===== src/rtl/multi_dataflow_stream_ctrl.sv =====
// Job-level stream controller for N_IN input and N_OUT output dataflow channels.
// Inputs are buffered in per-channel FIFOs; outputs pass through gated by job length.
module multi_dataflow_stream_ctrl #(
    parameter int N_IN       = 2,
    parameter int N_OUT      = 2,
    parameter int DW         = 32,
    parameter int FIFO_DEPTH = 4,
    parameter int CNT_W      = 16
) (
    input  logic                   clk_i,
    input  logic                   rst_i,
    input  logic                   clear_i,
    input  logic                   start_i,
    input  logic [N_IN*CNT_W-1:0]  in_len_i,
    input  logic [N_OUT*CNT_W-1:0] out_len_i,
    input  logic [N_IN-1:0]        in_mask_i,
    input  logic [N_OUT-1:0]       out_mask_i,
    input  logic [N_IN-1:0]        in_valid_i,
    input  logic [N_IN*DW-1:0]     in_data_i,
    output logic [N_IN-1:0]        in_ready_o,
    output logic [N_IN-1:0]        eng_in_valid_o,
    output logic [N_IN*DW-1:0]     eng_in_data_o,
    input  logic [N_IN-1:0]        eng_in_ready_i,
    input  logic [N_OUT-1:0]       eng_out_valid_i,
    input  logic [N_OUT*DW-1:0]    eng_out_data_i,
    output logic [N_OUT-1:0]       eng_out_ready_o,
    output logic [N_OUT-1:0]       out_valid_o,
    output logic [N_OUT*DW-1:0]    out_data_o,
    input  logic [N_OUT-1:0]       out_ready_i,
    output logic                   busy_o,
    output logic                   done_o,
    output logic                   err_o
);

    localparam int AW = $clog2(FIFO_DEPTH);
    localparam logic [AW:0] PTR_ONE = 1;
    localparam logic [CNT_W-1:0] CNT_ONE = 1;

    typedef enum logic [1:0] {IDLE, RUN, DONE} state_e;

    state_e state_q, state_d;
    logic   busy_q, busy_d;
    logic   done_q, done_d;
    logic   err_q, err_d;

    logic [N_IN-1:0][CNT_W-1:0]  in_len_q, in_len_d;
    logic [N_IN-1:0][CNT_W-1:0]  in_cnt_q, in_cnt_d;
    logic [N_OUT-1:0][CNT_W-1:0] out_len_q, out_len_d;
    logic [N_OUT-1:0][CNT_W-1:0] out_cnt_q, out_cnt_d;
    logic [N_IN-1:0]             in_mask_q, in_mask_d;
    logic [N_OUT-1:0]            out_mask_q, out_mask_d;

    logic [N_IN-1:0][AW:0]       wptr_q, wptr_d;
    logic [N_IN-1:0][AW:0]       rptr_q, rptr_d;
    logic [N_IN-1:0][FIFO_DEPTH-1:0][DW-1:0] mem_q, mem_d;

    logic             run;
    logic             all_done;
    logic [N_IN-1:0]  empty, full, push, pop, in_rdy, eng_vld;
    logic [N_OUT-1:0] gate, out_hs;

    always_comb begin
        run      = (state_q == RUN);
        all_done = 1'b1;
        for (int i = 0; i < N_IN; i++) begin
            empty[i]   = (wptr_q[i] == rptr_q[i]);
            full[i]    = (wptr_q[i][AW] != rptr_q[i][AW]) &&
                         (wptr_q[i][AW-1:0] == rptr_q[i][AW-1:0]);
            in_rdy[i]  = run && in_mask_q[i] &&
                         (in_cnt_q[i] < in_len_q[i]) && !full[i];
            push[i]    = in_valid_i[i] && in_rdy[i];
            eng_vld[i] = run && !empty[i];
            pop[i]     = eng_vld[i] && eng_in_ready_i[i];
            if (in_mask_q[i] && ((in_cnt_q[i] != in_len_q[i]) || !empty[i]))
                all_done = 1'b0;
        end
        for (int j = 0; j < N_OUT; j++) begin
            gate[j]   = run && out_mask_q[j] && (out_cnt_q[j] < out_len_q[j]);
            out_hs[j] = eng_out_valid_i[j] && gate[j] && out_ready_i[j];
            if (out_mask_q[j] && (out_cnt_q[j] != out_len_q[j]))
                all_done = 1'b0;
        end
    end

    assign in_ready_o      = in_rdy;
    assign eng_in_valid_o  = eng_vld;
    assign out_valid_o     = eng_out_valid_i & gate;
    assign eng_out_ready_o = out_ready_i & gate;
    assign out_data_o      = eng_out_data_i;
    assign busy_o          = busy_q;
    assign done_o          = done_q;
    assign err_o           = err_q;

    for (genvar i = 0; i < N_IN; i++) begin : g_in_data
        assign eng_in_data_o[i*DW +: DW] =
            eng_vld[i] ? mem_q[i][rptr_q[i][AW-1:0]] : '0;
    end

    always_comb begin
        state_d    = state_q;
        err_d      = err_q;
        in_len_d   = in_len_q;
        in_cnt_d   = in_cnt_q;
        out_len_d  = out_len_q;
        out_cnt_d  = out_cnt_q;
        in_mask_d  = in_mask_q;
        out_mask_d = out_mask_q;
        wptr_d     = wptr_q;
        rptr_d     = rptr_q;
        mem_d      = mem_q;

        if (clear_i) begin
            state_d   = IDLE;
            err_d     = 1'b0;
            in_cnt_d  = '0;
            out_cnt_d = '0;
            wptr_d    = '0;
            rptr_d    = '0;
        end else begin
            if (start_i && (state_q != IDLE))
                err_d = 1'b1;
            unique case (state_q)
                IDLE: begin
                    if (start_i) begin
                        state_d    = RUN;
                        in_mask_d  = in_mask_i;
                        out_mask_d = out_mask_i;
                        in_cnt_d   = '0;
                        out_cnt_d  = '0;
                        wptr_d     = '0;
                        rptr_d     = '0;
                        for (int i = 0; i < N_IN; i++)
                            in_len_d[i] = in_len_i[i*CNT_W +: CNT_W];
                        for (int j = 0; j < N_OUT; j++)
                            out_len_d[j] = out_len_i[j*CNT_W +: CNT_W];
                    end
                end
                RUN: begin
                    for (int i = 0; i < N_IN; i++) begin
                        if (push[i]) begin
                            mem_d[i][wptr_q[i][AW-1:0]] = in_data_i[i*DW +: DW];
                            wptr_d[i]   = wptr_q[i] + PTR_ONE;
                            in_cnt_d[i] = in_cnt_q[i] + CNT_ONE;
                        end
                        if (pop[i])
                            rptr_d[i] = rptr_q[i] + PTR_ONE;
                    end
                    for (int j = 0; j < N_OUT; j++) begin
                        if (out_hs[j])
                            out_cnt_d[j] = out_cnt_q[j] + CNT_ONE;
                    end
                    if (all_done)
                        state_d = DONE;
                end
                DONE:    state_d = IDLE;
                default: state_d = IDLE;
            endcase
        end

        // status flags mirror the state being entered so they stay registered
        busy_d = (state_d == RUN) || (state_d == DONE);
        done_d = (state_d == DONE);
    end

    always_ff @(posedge clk_i or posedge rst_i) begin
        if (rst_i) begin
            state_q    <= IDLE;
            busy_q     <= 1'b0;
            done_q     <= 1'b0;
            err_q      <= 1'b0;
            in_len_q   <= '0;
            in_cnt_q   <= '0;
            out_len_q  <= '0;
            out_cnt_q  <= '0;
            in_mask_q  <= '0;
            out_mask_q <= '0;
            wptr_q     <= '0;
            rptr_q     <= '0;
            mem_q      <= '0;
        end else begin
            state_q    <= state_d;
            busy_q     <= busy_d;
            done_q     <= done_d;
            err_q      <= err_d;
            in_len_q   <= in_len_d;
            in_cnt_q   <= in_cnt_d;
            out_len_q  <= out_len_d;
            out_cnt_q  <= out_cnt_d;
            in_mask_q  <= in_mask_d;
            out_mask_q <= out_mask_d;
            wptr_q     <= wptr_d;
            rptr_q     <= rptr_d;
            mem_q      <= mem_d;
        end
    end

endmodule


===== config.mk =====
export PLATFORM = asap7
export DESIGN_NAME = multi_dataflow_stream_ctrl
export DESIGN_NICKNAME = d
export VERILOG_FILES = /design/src/rtl/multi_dataflow_stream_ctrl.sv
export SDC_FILE = /design/constraint.sdc
export NUM_CORES = 1
export LEC_CHECK = 0
export BUFFER_PORTS_ARGS = -buffer_cell BUFx4_ASAP7_75t_R
export CORE_AREA = 0.8 0.8 27.1 27.3
export CORNER = BC
export DETAILED_ROUTE_END_ITERATION = 7
export DIE_AREA = 0 0 27.9 28.1
export GPL_TIMING_DRIVEN = 0
export PLACE_DENSITY = 0.75
export SLEW_MARGIN = 20
export SYNTH_ARGS = -nofsm -noshare
export SYNTH_HDL_FRONTEND = slang
export SYNTH_SLANG_ARGS = --single-unit

===== constraint.sdc =====
# times in ps, capacitances in fF
create_clock -name clk_i -period 1215 [get_ports clk_i]
set_input_delay 182.25 -clock clk_i [delete_from_list [all_inputs] [get_ports clk_i]]
set_output_delay 182.25 -clock clk_i [all_outputs]
set_load 2 [all_outputs]

==> results.md, run 1 <==
* Outcome: finished, final reports clean
* Clock-pin slew on the worst setup and hold paths at between 15 and 20 ps
* Unrepaired setup endpoints after global routing: false
* Overflow left after global routing at 0
* Proportion of layout cells with a drive suffix above 1 at 0.388
* Number of warnings printed during yosys synthesis at 1
* Highest Clock Rate at around 1900 MHz
* Clk root buf: BUFx8_ASAP7_75t_R
* Worst slew margin relative to its limit at 0.675
* DR vias/cell at between 7 and 8
* Hold path startpoint: err_o
* Data arrival time of the critical path at between 300 and 400 ps
* Iteration-0 DRC count of the detailed router at 497
* Area of the core at slightly below 700 um^2
* Total power density per cell area at about 3400 nW/um^2
* Core Rows at 98
* Worst setup path category: reg2out
* Die boundary width at 27.9 um
* Proportion of synthesized chip area in sequential cells at 0.468
* Count of mapped cells out of synthesis at roughly 2300
* Syn Area/Cell at between 0.1 and 0.15 um^2
* Worst-case vdd ir drop at roughly 1700 uV
* TritonCTS clock tree: done
* Crit path capture type: output port
* Most frequently used flop master after synthesis: DFFASRHQNx1_ASAP7_75t_R
* Final std cell area, no fill at 393 um^2
* Setup bufs post-CTS at 0
* Worst reg2reg path startpoint: rptr_q[0]
* Pins over their slew limit at 0
* Number of hold violations in the final report at 0
* Number of buffers created by CTS at 23
* Worst Path Max Fanout at 10
* Total Power at ~1.3 mW
* Post-CTS Hold Fix Bufs at 0
* Number of global-route vias before repair at ~23000
* WHS Endpoint: err_o
* Proportion of register bits with asynchronous set or reset after synthesis at 1.00
* Number of iterations in the first detailed-routing pass at 4
* Clock net sink count at a little over 400
* Antenna Nets Post-Route at 0
* Effective utilization at floorplan at 0.471
* Growth of design area from synthesis to finish at 20.2%
* PortBufs at between 200 and 300
* Library cells used by synthesis at 39
* Routed len/inst at between 2 and 2.5 um
* Worst skew pair latency at about 75 ps
* Hold Path Depth at 1
* CTS HTree Levels at 1
* Drt drc at 0
* Final worst path period share at 0.428
* Maximum clock insertion buffer count at 3
* Num ports at 347
* Maximum number of pins on one net before global-route repair at 52
* Combined global-route utilization of all metal layers at 0.117
* NumNets Final at 3241
* Die footprint at a little under 800 um^2
* Cell area reported after detailed placement at approximately 380 um^2
* Final setup violating endpoints at 0
* Max-cap viol count at 0
* Data required time at the worst endpoint at 1033 ps
* First-pass GRT wire length at around 12 mm
* Final weighted congestion in routability-driven placement at between 0.5 and 0.6
* Hold Path Class: reg2reg
* Post-layout minimum cycle time at between 500 and 600 ps
* Overall routed net length at between 7 and 8 mm
* Hold_ws at around 40 ps
* Hpwl dp at 5.77 mm
* Slack of the worst reg-to-reg path at a little under 900 ps
* Number of instances in the placed design at ~3300
* Synth Register Bits at ~400
* Vias after detailed routing at roughly 24000
* Slew @ Worst Pin at around 100 ps
* Ant. Diodes at 0
* Cell count of the worst reg-to-reg path at 10
* Number of gates resized after CTS at 0
* Reg-to-Reg End: mem_q[57]
* Startpoint kind of the worst setup timing path: flop
* Post-layout utilization of the core at 0.566
* Number of cells in the finished layout apart from fillers at between 3000 and 4000
* Worst setup skew after layout at about 9.8 ps
* Synth Cell Area at about 330 um^2
* Die H at 28.1 um
* P_leak at roughly 230 nW
-- flip-flops by register name, indices dropped and copies added (netlist names) --
| signal | flops |
|---|---|
| mem_q | 256 |
| in_cnt_q | 32 |
| in_len_q | 32 |
| out_cnt_q | 32 |
| out_len_q | 32 |
| rptr_q | 6 |
| wptr_q | 6 |
| in_mask_q | 2 |
| out_mask_q | 2 |
| busy_o | 1 |
| done_o | 1 |
| err_o | 1 |
| state_q | 1 |
-- cell type report --
type,instances,area (um^2)
tie cells,404,17.7
well taps,246,7.17
flip-flops and latches,404,153
inverters,253,11.1
clock inverters,10,1.15
plain buffers,204,15.6
repair buffers,291,31.7
clock buffers,31,8.47
multi-input cells,1452,147
fillers,3588,301
-- critical path: stages (launching register included) --
cell,delay [ps]
DFFASRHQNx1_ASAP7_75t_R,56
XOR2x2_ASAP7_75t_R,28
AOI211x1_ASAP7_75t_R,13
OA211x2_ASAP7_75t_R,24
AND4x1_ASAP7_75t_R,31
OAI21x1_ASAP7_75t_R,31
BUFx2_ASAP7_75t_R,34
AND2x2_ASAP7_75t_R,21
BUFx4_ASAP7_75t_R,19
-- cell usage in the layout (no fill, tap or decap), drive strengths merged, types with 10 or more instances in the layout --
master	synthesis	final
AO21	144	144
AND4	17	17
XOR2	11	11
OR5	10	10
AO32	11	11
AND3	57	57
DFFASRHQN	404	404
OR4	16	16
NOR2	31	31
AO22	27	27
OR2	22	22
NAND2	412	412
OA21	401	401
AND2	21	21
INV	253	262
TIEHI	1	404
OR3	18	18
AOI22	11	11
XNOR2	36	36
AOI21	16	16
BUF	204	526
OA211	145	145
-- power breakdown --
part           switching (mW)  leakage (nW)  internal, mW  total, mW
registers              0.0543          48.3         0.482      0.536
clock network           0.185          9.11         0.202      0.387
logic                   0.163           172         0.232      0.395
total                   0.402           229         0.917       1.32
-- metal layers --
metal	vias to the layer above	track usage	wire length, um
M7	-	0	0
M6	0	0	0
M5	0	0.0205	222
M4	233	0.0247	973
M3	1791	0.242	3860
M2	13700	0.286	2730
M1	8765	-	-
-- cell usage after synthesis (17+ instances only) --
library cell / number / share of area
BUFx3_ASAP7_75t_R: 20 / 0.0053
OR2x2_ASAP7_75t_R: 22 / 0.0059
XNOR2x2_ASAP7_75t_R: 33 / 0.016
DFFASRHQNx1_ASAP7_75t_R: 404 / 0.47
BUFx2_ASAP7_75t_R: 176 / 0.039
OA211x2_ASAP7_75t_R: 145 / 0.052
AND3x1_ASAP7_75t_R: 57 / 0.015
OA21x2_ASAP7_75t_R: 401 / 0.13
OR3x1_ASAP7_75t_R: 18 / 0.0048
NOR2x1_ASAP7_75t_R: 31 / 0.0083
INVx1_ASAP7_75t_R: 252 / 0.034
AND2x2_ASAP7_75t_R: 21 / 0.0056
AND4x1_ASAP7_75t_R: 17 / 0.0053
AO21x1_ASAP7_75t_R: 144 / 0.039
AO22x1_ASAP7_75t_R: 27 / 0.011
NAND2x1_ASAP7_75t_R: 412 / 0.11
-- cell families (layout without fill, tap and decap cells) --
family          count (synthesis)  in the layout  synth area share
simple gates                  614            614             0.168
compound gates                789            789             0.258
buf+inv                       457            789            0.0815
flops                         404            404             0.468
xor+xnor                       47             47            0.0232
other cells                     1            404          0.000134
fa+ha+maj                       2              2          0.000802
-- through the flow --
step	setup WS, ps	TNS (ps)
floorplan	257	0
global placement	-0.694	-5.26
detailed placement	775	0
CTS	693	0
global route	683	0
finish	696	0
-- worst max path at each step --
stage | startpoint | endpoint | slack [ps] | cells after the start
after CTS | in_cnt_q[14] | in_ready_o[0] | 693 | 8
after floorplan | rst_i | busy_o | 257 | 1
final | in_cnt_q[14] | in_ready_o[0] | 696 | 8
after detailed placement | in_cnt_q[14] | in_ready_o[0] | 775 | 8
after global placement | rst_i | out_len_q[22] | -0.7 | 2
after global routing | in_cnt_q[14] | in_ready_o[0] | 683 | 8
Note: power is estimated with default switching activity, not from simulation.
==> run 2: changes to the inputs <==
--- a/config.mk
+++ b/config.mk
@@ -11,7 +11,7 @@
 export DETAILED_ROUTE_END_ITERATION = 7
 export DIE_AREA = 0 0 27.9 28.1
 export GPL_TIMING_DRIVEN = 0
-export PLACE_DENSITY = 0.75
+export PLACE_DENSITY = 0.78
 export SLEW_MARGIN = 20
 export SYNTH_ARGS = -nofsm -noshare
 export SYNTH_HDL_FRONTEND = slang
==> constraint.sdc (replaced) <==
# times in ps, capacitances in fF
create_clock -name clk_i -period 450 [get_ports clk_i]
set_input_delay 67.5 -clock clk_i [delete_from_list [all_inputs] [get_ports clk_i]]
set_output_delay 67.5 -clock clk_i [all_outputs]
set_load 2 [all_outputs]
==> run 2 against run 1 <==
Compared with the run above: the run now ends with slew limit unresolved; hold slack got worse by 36 ps; die area unchanged; sequential power increased to 2.7 times the previous value; setup slack lost 650 ps; clock skew grew 1.4 ps; count of clock-buffer cells in the layout up 1; critical path depth unchanged; power grew to 2.7 times the previous value; largest cell class unchanged; via count is 0.74% higher; sequential share of layout area up 0.16 points; final area fell by 0.40%; cell count down 0.18%.
==> results.md, run 2 (synthesis results as in run 1) <==
* Number of global-route vias before repair at 22900 (was 22600)
* Growth of design area from synthesis to finish at 19.7% (was 20.2%)
* Critical Path Source: in_cnt_q[14] (unchanged)
* Worst stage delay on the critical path at 56 ps (about the same)
* Ant. Diodes at 0 (unchanged)
* Setup Slack @ Placement at 127 ps (was 775 ps)
* Maximum number of pins on one net before global-route repair at 138 (was 52)
* Slew @ Worst Pin at 400 ps (was 104 ps)
* Number of iterations in the first detailed-routing pass at 4 (unchanged)
* Worst setup skew after layout at 11.2 ps (was 9.78 ps)
* P_leak at 227 nW (was 229 nW)
* Max-cap viol count at 0 (unchanged)
* Data arrival time of the critical path at 337 ps (about the same)
* Data required time at the worst endpoint at 383 ps (was 1033 ps)
* Iteration-0 DRC count of the detailed router at 561 (was 497)
* Filler instances at 3458 (was 3588)
* TritonCTS clock tree: done (unchanged)
* Num ports at 347 (unchanged)
* Overall routed net length at 7.76 mm (was 7.79 mm)
* Die H at 28.1 um (unchanged)
* Family of cells with the greatest summed delay on the critical path: compound AO/OA/AOI/OAI gates (unchanged)
* Top routing layer used: M5 (unchanged)
* Cell count of the worst reg-to-reg path at 10 (unchanged)
* Number of buffers created by CTS at 23 (unchanged)
* Register with the most flip-flops: mem_q (unchanged)
* Clock-pin slew on the worst setup and hold paths at 17 ps (about the same)
* Area of the multi-input gates at 147 um^2 (unchanged)
* Effective utilization at floorplan at 0.471 (unchanged)
* Seq. cell area at 153 um^2 (unchanged)
* DR WL M3 at 3.87 mm (was 3.86 mm)
* Post-layout minimum cycle time at 405 ps
* Critical Path Stages at 8 (unchanged)
* Worst skew pair latency at 77 ps (was 75 ps)
* Outcome: finished with violations (was finished, final reports clean)
* Routed length on M2 at 2.67 mm (was 2.73 mm)
* Hold Path Class: in2reg (was reg2reg)
* Hpwl dp at 5.63 mm (was 5.77 mm)
* Unrepaired setup endpoints after global routing: false (unchanged)
* WP buf/inv at 2 (unchanged)
* Number of instances in the placed design at 3248 (was 3254)
* Hold_ws at 4.15 ps (was 39.9 ps)
* Antenna Nets Post-Route at 0 (unchanged)
* Final setup violating endpoints at 0 (unchanged)
* Number of cells in the finished layout apart from fillers at 3289 (was 3295)
* NumNets Final at 3236 (was 3241)
* Worst setup path category: reg2out (unchanged)
* Startpoint kind of the worst setup timing path: flop (unchanged)
* Slack of the worst reg-to-reg path at 125 ps (was 892 ps)
* Overflow left after global routing at 0 (unchanged)
* Most common library cell in the layout ignoring fill and taps: NAND2x1_ASAP7_75t_R (unchanged)
* Worst-case vdd ir drop at 4020 uV (was 1670 uV)
* Cell with the largest stage delay on the worst path: DFFASRHQNx1_ASAP7_75t_R (unchanged)
* Combined global-route utilization of all metal layers at 0.117 (about the same)
* Proportion of layout cells with a drive suffix above 1 at 0.387 (was 0.388)
* Final worst path period share at 0.899
* Die boundary width at 27.9 um (unchanged)
* First-pass GRT wire length at 12.1 mm (was 12.0 mm)
* Post-layout utilization of the core at 0.564 (was 0.566)
* Violations in the final reports: slew limit
* Highest Clock Rate at 2470 MHz
* CTS HTree Levels at 1 (unchanged)
* Number of hold violations in the final report at 0 (unchanged)
* Die footprint at 784 um^2 (unchanged)
* Final setup margin at 45.4 ps (was 696 ps)
* Area of the core at 694 um^2 (unchanged)
* Commonest cells after routing, fill and taps aside: 412 x NAND2x1_ASAP7_75t_R, 404 x DFFASRHQNx1_ASAP7_75t_R, 404 x TIEHIx1_ASAP7_75t_R, 401 x OA21x2_ASAP7_75t_R, 282 x BUFx4_ASAP7_75t_R (unchanged)
* Cell area reported after detailed placement at 382 um^2 (was 384 um^2)
* Core Rows at 98 (unchanged)
* Total power density per cell area at 9080 nW/um^2 (was 3350 nW/um^2)
* Maximum clock insertion buffer count at 3 (unchanged)
* Crit path capture type: output port (unchanged)
* Capturing instance or port of the critical path: in_ready_o[0] (unchanged)
* Drt drc at 0 (unchanged)
* Total Neg Setup Slack at 0 ps (unchanged)
* Clock net sink count at 404 (unchanged)
* Vias after detailed routing at 24700 (was 24500)
* Worst Path Max Fanout at 10 (unchanged)
* M4 routed wirelength at 965 um (was 973 um)
* DR vias/cell at 7.50 (was 7.43)
* Number of flip-flops in the largest register at 256 (unchanged)
* Reg-to-Reg End: mem_q[88] (was mem_q[57])
* Total Power at 3.56 mW (was 1.32 mW)
* Final std cell area, no fill at 392 um^2 (was 393 um^2)
* Pins over their slew limit at 61 (was 0)
* Routed len/inst at 2.36 um (about the same)
* Worst reg2reg path startpoint: rptr_q[0] (unchanged)
* Clk root buf: BUFx8_ASAP7_75t_R (unchanged)
* Final weighted congestion in routability-driven placement at 0.570 (was 0.579)
* PortBufs at 282 (unchanged)
* Worst slew margin relative to its limit at -0.249 (was 0.675)
* Worst-path cell chain: XOR2x2, AOI211x1, OA211x2, AND4x1, OAI21x1, BUFx2, AND2x2, BUFx4 (unchanged)
==> run 2: how the worst min path moves through the flow <==
| stage | startpoint | endpoint | slack (ps) | depth (start not counted) |
|---|---|---|---|---|
| floorplan | err_o | err_o | 38 | 1 |
| global placement | err_o | err_o | 40 | 1 |
| detailed placement | err_o | err_o | 40 | 1 |
| CTS | clear_i | err_o | 3 | 2 |
| global route | clear_i | err_o | 0.7 | 2 |
| finish | clear_i | err_o | 4 | 2 |
==> run 2: per-layer routing <==
metal | vias to the layer above | global-route usage
M7 | - | 0
M6 | 0 | 0
M5 | 0 | 0.0229
M4 | 267 | 0.0253
M3 | 1983 | 0.242
M2 | 13700 | 0.281
M1 | 8754 | -
==> run 2: layout make-up <==
class | instances | share of cell area
plain buffers | 204 | 0.0398
clock buffers | 32 | 0.0219
clock inverters | 8 | 0.00249
inverters | 253 | 0.0287
multi-input cells | 1452 | 0.376
flip-flops and latches | 404 | 0.391
well taps | 246 | 0.0183
tie cells | 404 | 0.0451
repair buffers | 286 | 0.0767
==> run 2: timing repair <==
| item | CTS | global route |
|---|---|---|
| gates resized for setup | 0 | 0 |
| endpoints found under the hold margin | 2 | 0 |
| setup endpoints to repair | 0 | 0 |
| hold buffers | 1 | 0 |
| setup buffers | 0 | 0 |
==> run 2: report_power, final <==
| group | internal [mW] | leakage [nW] | switching, mW | total (mW) |
|---|---|---|---|---|
| sequential | 1.31 | 48.3 | 0.147 | 1.45 |
| clock | 0.549 | 9.06 | 0.497 | 1.05 |
| combinational | 0.622 | 170 | 0.436 | 1.06 |
| total | 2.48 | 227 | 1.08 | 3.56 |
